<file path="src/rtl/serialize_pkg.sv">
// rtl/serialize_pkg.sv - shared constants and width helper for serialize_arb
package serialize_pkg;

  localparam int MODE_RR     = 0;
  localparam int MODE_PRI    = 1;
  localparam int MODE_GATHER = 2;

  // Width of the channel index carried in each result word.
  function automatic int selw(input int n);
    return (n <= 2) ? 1 : $clog2(n);
  endfunction

endpackage

</file>
<file path="src/rtl/skid_fifo2.sv">
// rtl/skid_fifo2.sv - 2-entry stb/rdy FIFO, full flag and outputs from registers only
module skid_fifo2 #(
  parameter int W = 8
) (
  input  logic         clk,
  input  logic         rst,
  input  logic         in_stb,
  input  logic [W-1:0] in_dat,
  output logic         in_rdy,
  output logic         out_stb,
  output logic [W-1:0] out_dat,
  input  logic         out_rdy
);

  logic [1:0]   cnt_q, cnt_d;
  logic [W-1:0] head_q, head_d;
  logic [W-1:0] tail_q, tail_d;
  logic         push, pop;

  assign in_rdy  = (cnt_q != 2'd2);
  assign out_stb = (cnt_q != 2'd0);
  assign out_dat = head_q;

  always_comb begin
    push   = in_stb & in_rdy;
    pop    = out_stb & out_rdy;
    cnt_d  = cnt_q;
    head_d = head_q;
    tail_d = tail_q;
    // Pop first, then push into whichever slot is the new end of the queue.
    if (pop) begin
      head_d = tail_q;
      cnt_d  = cnt_q - 2'd1;
    end
    if (push) begin
      if (cnt_d == 2'd0) head_d = in_dat;
      else               tail_d = in_dat;
      cnt_d = cnt_d + 2'd1;
    end
  end

  always_ff @(posedge clk) begin
    if (rst) cnt_q <= 2'd0;
    else     cnt_q <= cnt_d;
    head_q <= head_d;
    tail_q <= tail_d;
  end

endmodule

</file>
<file path="src/rtl/serialize_arb.sv">
// rtl/serialize_arb.sv - N-to-1 tagged argument serializer with RR/PRI/GATHER arbitration
module serialize_arb
  import serialize_pkg::*;
#(
  parameter int ARGW = 16,
  parameter int ARGN = 2,
  parameter int MODE = MODE_RR
) (
  input  logic                        clk,
  input  logic                        rst,
  input  logic [ARGN-1:0]             arg_stb,
  input  logic [ARGN*ARGW-1:0]        arg_dat,
  output logic [ARGN-1:0]             arg_rdy,
  output logic                        res_stb,
  output logic [selw(ARGN)+ARGW-1:0]  res_dat,
  output logic                        res_lst,
  input  logic                        res_rdy
);

  localparam int SELW = selw(ARGN);
  localparam int FW   = 1 + SELW + ARGW;

  logic [ARGN-1:0] msk_q, msk_d, elig, grant;
  logic [SELW-1:0] ptr_q, ptr_d, sel;
  logic            any_g, fifo_rdy, accept, lst;
  logic [FW-1:0]   fifo_in, fifo_out;

  always_comb begin
    elig  = (MODE == MODE_GATHER) ? (arg_stb & ~msk_q) : arg_stb;
    any_g = 1'b0;
    sel   = '0;
    if (MODE == MODE_RR) begin
      // Modulo on the index keeps the wrap inside 0..ARGN-1 for non-power-of-2 ARGN.
      for (int k = 1; k <= ARGN; k++) begin
        if (!any_g && elig[SELW'((int'(ptr_q) + k) % ARGN)]) begin
          any_g = 1'b1;
          sel   = SELW'((int'(ptr_q) + k) % ARGN);
        end
      end
    end else begin
      for (int i = ARGN - 1; i >= 0; i--) begin
        if (elig[SELW'(i)]) begin
          any_g = 1'b1;
          sel   = SELW'(i);
        end
      end
    end
    grant   = any_g ? (ARGN'(1) << sel) : '0;
    arg_rdy = fifo_rdy ? grant : '0;
    accept  = any_g & fifo_rdy;
    lst     = (MODE == MODE_GATHER) && ((msk_q | grant) == '1);
    fifo_in = {lst, sel, arg_dat[int'(sel)*ARGW +: ARGW]};

    msk_d = msk_q;
    ptr_d = ptr_q;
    if (accept) begin
      if (MODE == MODE_RR) ptr_d = sel;
      if (MODE == MODE_GATHER) msk_d = lst ? '0 : (msk_q | grant);
    end
  end

  always_ff @(posedge clk) begin
    if (rst) begin
      msk_q <= '0;
      ptr_q <= SELW'(ARGN - 1);
    end else begin
      msk_q <= msk_d;
      ptr_q <= ptr_d;
    end
  end

  skid_fifo2 #(.W(FW)) u_fifo (
    .clk     (clk),
    .rst     (rst),
    .in_stb  (accept),
    .in_dat  (fifo_in),
    .in_rdy  (fifo_rdy),
    .out_stb (res_stb),
    .out_dat (fifo_out),
    .out_rdy (res_rdy)
  );

  assign res_lst = res_stb & fifo_out[FW-1];
  assign res_dat = fifo_out[FW-2:0];

endmodule

</file>
<file path="config.mk">
export PLATFORM = ihp-sg13g2
export DESIGN_NAME = serialize_arb
export DESIGN_NICKNAME = d
export VERILOG_FILES = /design/src/rtl/serialize_pkg.sv /design/src/rtl/skid_fifo2.sv /design/src/rtl/serialize_arb.sv
export SDC_FILE = /design/constraint.sdc
export NUM_CORES = 1
export LEC_CHECK = 0
export ABC_CLOCK_PERIOD_IN_PS = 1400
export BUFFER_PORTS_ARGS = -buffer_cell sg13g2_buf_4
export CORE_ASPECT_RATIO = 0.6
export CORE_MARGIN = 24
export CORE_UTILIZATION = 40
export CTS_CLUSTER_SIZE = 8
export DETAILED_ROUTE_END_ITERATION = 16
export GPL_TIMING_DRIVEN = 0
export PLACE_DENSITY_LB_ADDON = 0.1
export REMOVE_ABC_BUFFERS = 1
export SYNTH_ARGS = -nofsm -noshare
export SYNTH_HDL_FRONTEND = slang
export SYNTH_HIERARCHICAL = 1
export SYNTH_SLANG_ARGS = --single-unit
</file>
<file path="constraint.sdc">
create_clock -name clk -period 1.4 [get_ports clk]
set_input_delay 0.14 -clock clk [delete_from_list [all_inputs] [get_ports clk]]
set_output_delay 0.14 -clock clk [all_outputs]
set_load 0.02 [all_outputs]
</file>
==> results.json, run 1 <==
{
  "final_layout_size_suffix_gt1_share_pct": 35.69,
  "routed_wl_mm": 6.747,
  "cts_made_buffers": 9,
  "hp-class": "in2reg",
  "slowest_delay_ns": 0.24,
  "p_comb_share_pct": 21.8,
  "crit_top_cell": "buf_4",
  "relSlewSlack_pct": 89.71,
  "maxCapViolCount": 0,
  "clockRootBuffer": "buf_4",
  "syn_avg_cell_area_sq_um": 25.20,
  "yosys.cell_count.top_type": "mux2_1",
  "status": "finished clean",
  "drtIter0Drc": 48,
  "core_sq_um": 8894,
  "fin_crit_ns": 1.281,
  "ys_top_cells_by_area": "dfrbpq_1, mux2_1, mux2_2",
  "grt_pass1_vias": 1489,
  "ant_nets": 0,
  "cp.depth": 7,
  "placed_area_sq_um": 4650,
  "design_area_sq_um": 4837,
  "worst_r2r_path_depth": 7,
  "clk_pin_slew_ns": 0.04,
  "hold_ws_ns": 0.05210,
  "crit_required_ns": 1.50,
  "cts_tree": "built",
  "critPathLaunch": "u_fifo/cnt_q[0]",
  "place.port_buffers": 56,
  "powerDensity_nw_per_um2": 644.4,
  "gp_congestion": 0.4811,
  "yosys_warnings": 4,
  "dr.pass1.iters": 3,
  "fp.dieH_um": 122.6,
  "wl_metal4_um": 0,
  "reg2reg_slack_ns": 0.12,
  "worstReg2RegStart": "u_fifo/cnt_q[0]",
  "clock_power_share_pct": 15.4,
  "vdd_drop_max_mv": 10.09,
  "tightestPinTransition_ns": 0.2579,
  "nWellTaps": 0,
  "nets": 293,
  "critPathCaptureType": "flip-flop",
  "synth_top_cell_by_area": "dfrbpq_1",
  "startpoint_type": "flip-flop",
  "syn_to_final_growth_pct": 30.56,
  "htree_levels": 3,
  "syn_area_sq_um": 3705,
  "power.switching_mw": 0.5747,
  "finalHoldViolCount": 0,
  "initial_core_util_pct": 41.66,
  "die-area_sq_um": 21110,
  "viasPerCell": 5.078,
  "muxShareOfSynthArea_pct": 35.06,
  "hp-start": "rst",
  "cts_buffer_depth": 2,
  "finalMaxSlewViolations": 0,
  "track_usage_pct": 4.517,
  "ys_ff_latch": 39,
  "dp_hpwl_mm": 5.423,
  "crit_type": "reg2reg",
  "power_leakage_nw": 289.3,
  "intPower_mw": 2.542,
  "antennaDiodeCount": 0,
  "io_pins": 58,
  "drv_fanout": 0,
  "antenna_found_initial": 0,
  "clk_latency_ns": 0.22,
  "die_x_um": 172.2,
  "rsz0062_at_grt": "no",
  "pwr-share-seq_pct": 62.8,
  "synth-compound-area-share_pct": 2.302,
  "synth_commonest_cells": "mux2_1, dfrbpq_1, mux2_2, buf_8",
  "synth_cells": 147,
  "yosys.area_share.simple_pct": 4.016,
  "swShare_pct": 18.43,
  "crit_family": "simple AND/OR/NAND/NOR gates",
  "ys_seq_area_share_pct": 51.57,
  "vias": 1295,
  "critPathBufInv": 2,
  "synth_comb_area_leader": "multiplexers",
  "cp_max_fo": 8,
  "synth_xor_area_share_pct": 0,
  "cts_sinks": 39,
  "fmax_mhz": 780.5,
  "period_share_pct": 91.52,
  "wl_per_cell_um": 26.46,
  "top_layer": "Metal3",
  "crit_chain": "nand2b_2, and2_2, nand2_1, a21oi_2, buf_4, buf_4, mux2_1",
  "grt_overflow": 0,
  "clock_skew_ns": 0.004923,
  "cp_slowest_cell": "dfrbpq_1",
  "wl_metal3_mm": 3.281,
  "finalPower_mw": 3.117,
  "r2r_end": "u_fifo/tail_q[12]",
  "critPathCapture": "u_fifo/tail_q[12]",
  "drc": 0,
  "cts_hold_buf": 0,
  "ys_types": 21,
  "rows": 19,
  "setup_viol": 0,
  "wl_metal2_mm": 3.466,
  "synth_flop_cell": "dfrbpq_1",
  "synth_top_area_share_pct": 51.57,
  "grt_max_degree": 9,
  "grt_pass1_wl_mm": 10.32,
  "crit_arrival_ns": 1.38
}
routing by layer:
layer,up-vias,global-route usage (%)
Metal1,728,-
Metal2,567,10.07
Metal3,0,8.143
Metal4,0,0
Metal5,-,0
metrics by stage:
stage / setup TNS (ns) / setup WS [ns] / utilization, % / cells
after detailed placement: -4.345 / -0.4145 / 52.28 / 244
final: 0 / 0.1188 / 54.39 / 255
after CTS: 0 / 0.0006184 / 54.10 / 255
after floorplan: -2.808 / -0.1115 / - / 177
after global placement: -18.56 / -0.5477 / 51.39 / 233
after global routing: 0 / 0.007301 / 54.39 / 255
registers in the layout (all words and copies together) (netlist names):
register and flops:
u_fifo/out_dat 18, u_fifo/tail_q 18, u_fifo/cnt_q 2, ptr_q 1
power by group through the flow:
stage / Sequential, mW / Clock [mW] / Combinational [mW]
floorplan: 2.01 / 0 / 0.360
global placement: 1.98 / 0 / 0.682
detailed placement: 1.98 / 0 / 0.683
CTS: 1.96 / 0.504 / 0.691
global route: 1.99 / 0.544 / 0.739
finish: 1.96 / 0.480 / 0.679
worst min path at each step:
stage	slack (ns)	end	depth (start not counted)
2_1_floorplan	0.19	u_fifo/cnt_q[0]	1
3_3_place_gp	0.28	u_fifo/cnt_q[1]	2
3_5_place_dp	0.28	u_fifo/cnt_q[0]	2
4_1_cts	0.04	u_fifo/cnt_q[0]	2
5_1_grt	0.03	u_fifo/cnt_q[0]	2
6_report	0.05	u_fifo/cnt_q[0]	2
what timing repair did:
action                                  4_1_cts  5_1_grt
pin swaps                                     0        0
setup buffers                                 1        0
endpoints found under the setup margin       31       25
resized for setup                             6        6
kinds of logic after synthesis:
family | Yosys count
and+or+nand+nor | 15
muxes | 70
AOI/OAI and AO/OA | 9
DFF | 39
buffers and inverters | 11
other | 3
layout make-up:
type	count	area, sq um
fill	480	4057
sequential	39	1911
multi-input combinational	94	1546
timing repair buffer	68	930.8
tie	41	297.6
clock buffer	9	130.6
inverter	3	16.33
clock inverter	1	5.443
worst register-to-register path: stages (launching register included):
cell      delay, ns
dfrbpq_1       0.24
nand2b_2       0.14
and2_2         0.14
nand2_1        0.08
a21oi_2        0.09
buf_4          0.15
buf_4          0.15
mux2_1         0.17
placed cells by master (no fill, tap or decap), drive strengths merged, types with 2 or more instances in the layout:
cell type | Yosys | layout
o21ai | 4 | 4
nor2b | 3 | 3
a21oi | 4 | 4
inv | 3 | 4
tielo | 1 | 2
nand2b | 3 | 3
tiehi | 2 | 39
and2 | 4 | 4
mux2 | 70 | 70
dfrbpq | 39 | 39
nand2 | 2 | 2
buf | 8 | 77
Power figures use the tool's default switching activity.
==> run 2, diff against run 1 <==
--- a/config.mk
+++ b/config.mk
@@ -5,7 +5,8 @@
 export SDC_FILE = /design/constraint.sdc
 export NUM_CORES = 1
 export LEC_CHECK = 0
-export ABC_CLOCK_PERIOD_IN_PS = 1400
+export ABC_AREA = 1
+export ABC_CLOCK_PERIOD_IN_PS = 1650
 export BUFFER_PORTS_ARGS = -buffer_cell sg13g2_buf_4
 export CORE_ASPECT_RATIO = 0.6
 export CORE_MARGIN = 24
==> constraint.sdc (replaced) <==
create_clock -name clk -period 1.65 [get_ports clk]
set_input_delay 0.165 -clock clk [delete_from_list [all_inputs] [get_ports clk]]
set_output_delay 0.165 -clock clk [all_outputs]
set_load 0.02 [all_outputs]
==> run 2 against run 1 <==
  * Core utilization decreased by 1.2 points
  * Power decreased by 19%
  * Combinational power decreased by 27%
  * Fmax decreased by 13%
  * First-iteration DRC count increased to 2.7 times the previous value
  * Register-to-register slack improved by 0.06 ns
  * Clock-buffer cell count unchanged
  * Largest cell class unchanged
==> results.json, run 2 <==
{
  "slowest_delay_ns": 0.23,
  "powerDensity_nw_per_um2": 475.3,
  "die-area_sq_um": 22970,
  "critPathCaptureType": "flip-flop",
  "synth-compound-area-share_pct": 8.204,
  "clock_skew_ns": 0.004103,
  "yosys.area_share.simple_pct": 30.92,
  "wl_per_cell_um": 21.72,
  "power_leakage_nw": 317.1,
  "ys_seq_area_share_pct": 45.47,
  "grt_max_degree": 9,
  "syn_to_final_growth_pct": 26.21,
  "crit_chain": "inv_1, buf_1, buf_1, nand3_1, buf_2, buf_2, buf_2, nand2_1, nand2_1, nand2_1",
  "setup_viol": 0,
  "finalSetupTns_ns": 0,
  "status": "finished clean",
  "crit_type": "reg2reg",
  "use_metal2_pct": 13.03,
  "finalMaxSlewViolations": 0,
  "rsz0062_at_grt": "no",
  "initial_core_util_pct": 42.11,
  "htree_levels": 3,
  "place.port_buffers": 56,
  "dp_hpwl_mm": 7.271,
  "drv_fanout": 0,
  "final_layout_size_suffix_gt1_share_pct": 20.24,
  "startpoint_type": "flip-flop",
  "rows": 20,
  "yosys.cell_count.top_type": "nand2_1",
  "final_cell_mix": "nand2_1, buf_4, inv_1, dfrbpq_1, tiehi",
  "synth_flop_cell": "dfrbpq_1",
  "synth_xor_area_share_pct": 0,
  "busiest_layer": "Metal2",
  "period_share_pct": 89.03,
  "synth_top_area_share_pct": 45.47,
  "final_common_cell": "nand2_1",
  "ys_types": 20,
  "clk_pin_slew_ns": 0.04,
  "track_usage_pct": 5.404,
  "relSlewSlack_pct": 91.58,
  "vdd_drop_max_mv": 3.969,
  "hp-class": "in2reg",
  "finalHoldViolCount": 0,
  "syn_area_sq_um": 4202,
  "grt_pass1_vias": 2093,
  "crit_required_ns": 1.76,
  "nFillCells": 603,
  "ys_top_cells_by_area": "dfrbpq_1, nand2_1, o21ai_1",
  "gp_congestion": 0.5097,
  "synth_top_cell_by_area": "dfrbpq_1",
  "routed_wl_mm": 9.122,
  "use_metal4_pct": 0.2799,
  "crit_arrival_ns": 1.58,
  "maxCapViolCount": 0,
  "syn_avg_cell_area_sq_um": 13.69,
  "io_pins": 58,
  "cp_slowest_cell": "dfrbpq_1",
  "muxShareOfSynthArea_pct": 0,
  "fp.dieH_um": 127.4,
  "yosys_warnings": 4,
  "cts_tree": "built",
  "cp_max_fo": 8,
  "finalPower_mw": 2.521,
  "grt_pass1_wl_mm": 13.89,
  "antennaDiodeCount": 0,
  "fmax_mhz": 680.8,
  "ant_nets": 0,
  "drc": 0,
  "nWellTaps": 0,
  "cts_made_buffers": 9,
  "synth_cells": 307,
  "dr.pass1.iters": 4,
  "grt_util_metal3_pct": 8.881,
  "clockRootBuffer": "buf_4",
  "grt_overflow": 0,
  "synth_comb_area_leader": "simple AND/OR/NAND/NOR gates",
  "drtIter0Drc": 131,
  "vias": 2137,
  "fin_crit_ns": 1.469,
  "viasPerCell": 5.088,
  "ys_ff_latch": 39,
  "synth_commonest_cells": "nand2_1, inv_1, dfrbpq_1, o21ai_1, nand3_1",
  "clk_latency_ns": 0.23,
  "tightestPinTransition_ns": 0.2110,
  "reg2reg_slack_ns": 0.18,
  "antenna_found_initial": 0,
  "nets": 458,
  "cts_sinks": 39,
  "die_x_um": 180.3,
  "cts_buffer_depth": 2,
  "cts_hold_buf": 0,
  "core_sq_um": 9979
}
==> run 2: changes by cell type in the layout (fill, tap and decap cells not counted), sizes merged, moves of 2 or more <==
cell	before	now
nand4	0	18
nand2b	3	0
buf	77	94
nand3	1	22
o21ai	4	35
inv	4	47
nor2b	3	1
nor2	0	5
nand2	2	115
and2	4	0
mux2	70	0
==> run 2: cell type report <==
| cell class | instances | area, sq um | share of cell area, % |
|---|---|---|---|
| flip-flops and latches | 39 | 1911 | 36.02 |
| multi-input cells | 200 | 1651 | 31.13 |
| repair buffers | 85 | 1047 | 19.74 |
| tie cells | 40 | 290.3 | 5.474 |
| inverters | 46 | 268.5 | 5.063 |
| clock buffers | 9 | 130.6 | 2.463 |
| clock inverters | 1 | 5.443 | 0.1026 |
==> run 2: per-stage QoR <==
step	util (%)	std cells	setup slack, ns	area, sq um	hold WS [ns]
after floorplan	-	325	-0.05671	4108	0.2209
after global placement	49.31	381	-0.8336	4921	0.2792
after detailed placement	51.49	411	-0.1939	5138	0.2829
after CTS	52.95	420	0.0008226	5284	0.06935
after global routing	53.15	420	0.001905	5303	0.04881
final	53.15	420	0.1810	5303	0.07753
==> run 2: what timing repair did <==
item | CTS | global route
gates resized for setup | 7 | 8
endpoints found under the setup margin | 27 | 28
setup buffers | 0 | 0
==> run 2: cells by family after synthesis <==
family,after synthesis
DFF,39
AOI/OAI and AO/OA,38
and+or+nand+nor,162
buffers and inverters,65
other,3
==> run 2: critical path, delay by kind of cell, from the launching register on <==
kind | cells | cell delay (ns)
flip-flops | 1 | 0.23
AND/OR/NAND/NOR | 4 | 0.25
buffers and inverters | 6 | 0.86
==> run 2: path summary, 6_finish.rpt <==
path | cells after the start | endpoint | startpoint
max reg2reg | 10 | u_fifo/out_dat[15] | u_fifo/cnt_q[1]
min reg2reg | 2 | u_fifo/tail_q[4] | u_fifo/tail_q[4]
min | 2 | u_fifo/cnt_q[1] | rst
max | 10 | u_fifo/out_dat[15] | u_fifo/cnt_q[1]
==> run 2: routing by layer <==
layer	vias up	wire length (um)
Metal1	1186	-
Metal4	0	358
Metal2	909	4607
Metal5	-	0
Metal3	42	4156
==> run 2: report_power, final <==
group          total, mW  switching, mW  internal, mW
registers           1.61         0.0727          1.54
logic              0.493          0.262         0.230
clock network      0.415          0.213         0.202
total               2.52          0.548          1.97
==> run 3, diff against run 2 <==
--- a/config.mk
+++ b/config.mk
@@ -10,7 +10,7 @@
 export BUFFER_PORTS_ARGS = -buffer_cell sg13g2_buf_4
 export CORE_ASPECT_RATIO = 0.6
 export CORE_MARGIN = 24
-export CORE_UTILIZATION = 40
+export CORE_UTILIZATION = 50
 export CTS_CLUSTER_SIZE = 8
 export DETAILED_ROUTE_END_ITERATION = 16
 export GPL_TIMING_DRIVEN = 0
==> run 3 against run 2 <==
  * Fmax is 0.29% higher
  * Hold slack got worse by 0.0020 ns
  * Clock skew is essentially flat
  * Design area increased by 0.21%
  * Global-route usage rose by 1.0 points
  * Via count is 5.1% higher
  * Setup slack gained 0.0043 ns
  * Sequential power about the same
  * Power grew 0.36%
  * Critical endpoint is now u_fifo/out_dat[10]
  * Largest cell class unchanged
==> results.json, run 3 (same netlist as run 2, synthesis figures left out) <==
{
  "drc": 0,
  "critPathCaptureType": "flip-flop",
  "cts_made_buffers": 9,
  "fmax_mhz": 682.8,
  "final_cell_mix": "nand2_1, buf_4, inv_1, dfrbpq_1, tiehi",
  "place.port_buffers": 56,
  "fin_crit_ns": 1.465,
  "tightestPinTransition_ns": 0.2165,
  "finalSetupTns_ns": 0,
  "crit_arrival_ns": 1.57,
  "antennaDiodeCount": 0,
  "viasPerCell": 5.322,
  "cts_buffer_depth": 2,
  "drv_fanout": 0,
  "die-area_sq_um": 19800,
  "rows": 18,
  "cts_setup_buffers": 0,
  "dr.pass1.iters": 4,
  "final_layout_size_suffix_gt1_share_pct": 19.91,
  "crit_family": "buffers and inverters",
  "routed_wl_mm": 9.177,
  "setup_viol": 0,
  "finalMaxSlewViolations": 0,
  "final_core_utilization_pct": 66.15,
  "grt_max_degree": 9,
  "cp_max_fo": 8,
  "gp_congestion": 0.5008,
  "power_leakage_nw": 197.4,
  "status": "finished clean",
  "hp-class": "in2reg",
  "vdd_drop_max_mv": 7.295,
  "cts_tree": "built",
  "reg2reg_slack_ns": 0.19,
  "track_usage_pct": 6.414,
  "period_share_pct": 88.77,
  "io_pins": 58,
  "nWellTaps": 0,
  "min_path_cells": 2,
  "ant_nets": 0,
  "clock_skew_ns": 0.004444,
  "cts_hold_buf": 0,
  "initial_core_util_pct": 52.30,
  "dp_hpwl_mm": 7.198,
  "crit_chain": "inv_1, nand2_1, nand2_2, inv_4, buf_4, nand3_1, buf_1, buf_1, buf_2, nand2_1, nand2_1, nand2_1",
  "worst_r2r_path_depth": 12,
  "clk_pin_slew_ns": 0.04,
  "htree_levels": 3,
  "crit_top_cell": "nand2_1",
  "pre_cts_ws_ns": -0.1047,
  "die_x_um": 166.4,
  "relSlewSlack_pct": 91.37,
  "finalHoldViolCount": 0,
  "r2r_end": "u_fifo/out_dat[10]",
  "cts_sinks": 39,
  "worstReg2RegStart": "u_fifo/cnt_q[0]",
  "rsz0062_at_grt": "no",
  "drtIter0Drc": 147,
  "cp_slowest_cell": "dfrbpq_1",
  "grt_pass1_vias": 2220,
  "startpoint_type": "flip-flop",
  "nets": 460,
  "antenna_found_initial": 0,
  "final_common_cell": "nand2_1",
  "wl_per_cell_um": 21.75,
  "min_to": "u_fifo/cnt_q[1]",
  "core_sq_um": 8034,
  "fp.dieH_um": 119.0,
  "maxCapViolCount": 0,
  "slowest_delay_ns": 0.21,
  "timing.final.ws_setup_ns": 0.1854,
  "crit_type": "reg2reg",
  "hp-start": "rst",
  "clk_latency_ns": 0.23,
  "dpl.cell_count": 413,
  "powerDensity_nw_per_um2": 476.1,
  "grt_overflow": 0,
  "vias": 2246,
  "instances_no_fill": 422,
  "critPathBufInv": 6,
  "crit_required_ns": 1.76,
  "syn_to_final_growth_pct": 26.47,
  "clockRootBuffer": "buf_4",
  "grt_pass1_wl_mm": 14.36
}
[run 3: cell types whose count changed in the layout (fill, tap and decap cells not counted), sizes merged]
cell  before  now
buf       94   96
[run 3: where the power goes]
part	switching [mW]	internal, mW
clock	0.214	0.202
sequential	0.0722	1.54
combinational	0.271	0.231
[run 3: metal layers]
metal | track usage, % | wire, um | up-vias
Metal1 | - | - | 1188
Metal2 | 16.35 | 4691 | 982
Metal4 | 0 | 368 | 2
Metal3 | 10.11 | 4105 | 74
Metal5 | 0 | 12 | -
[run 3: worst max path at each step]
stage	start	cells after the start	slack (ns)	end
after floorplan	u_fifo/cnt_q[0]	8	-0.06	u_fifo/out_dat[0]
after detailed placement	u_fifo/cnt_q[0]	13	-0.10	u_fifo/out_dat[10]
after CTS	u_fifo/cnt_q[0]	12	0.06	u_fifo/out_dat[10]
after global placement	u_fifo/cnt_q[0]	8	-0.81	u_fifo/out_dat[3]
final	u_fifo/cnt_q[0]	12	0.19	u_fifo/out_dat[10]
after global routing	u_fifo/cnt_q[0]	12	0.05	u_fifo/out_dat[1]
[run 3: cell type report]
cell class | count | area (sq um)
multi-input cells | 200 | 1647
clock inverters | 1 | 5.443
flip-flops and latches | 39 | 1911
fillers | 436 | 2720
clock buffers | 9 | 130.6
tie cells | 40 | 290.3
inverters | 46 | 268.5
repair buffers | 87 | 1061
[run 3: worst reg2reg max path: cells and delay by family, from the launching register on]
| family | cells | stage delay (ns) |
|---|---|---|
| buffers and inverters | 6 | 0.72 |
| DFF | 1 | 0.21 |
| and+or+nand+nor | 6 | 0.41 |
[run 3: through the flow]
step	instance area (sq um)	hold WS [ns]	power, mW
floorplan	4108	0.2209	1.872
global placement	4921	0.2784	2.087
detailed placement	5153	0.2824	2.125
CTS	5293	0.06636	2.544
global route	5314	0.05925	2.653
finish	5314	0.07556	2.530
[run 3: timing repair]
item,4_1_cts,5_1_grt
setup endpoints to repair,31,27
resized for setup,4,10
pin swaps,0,0
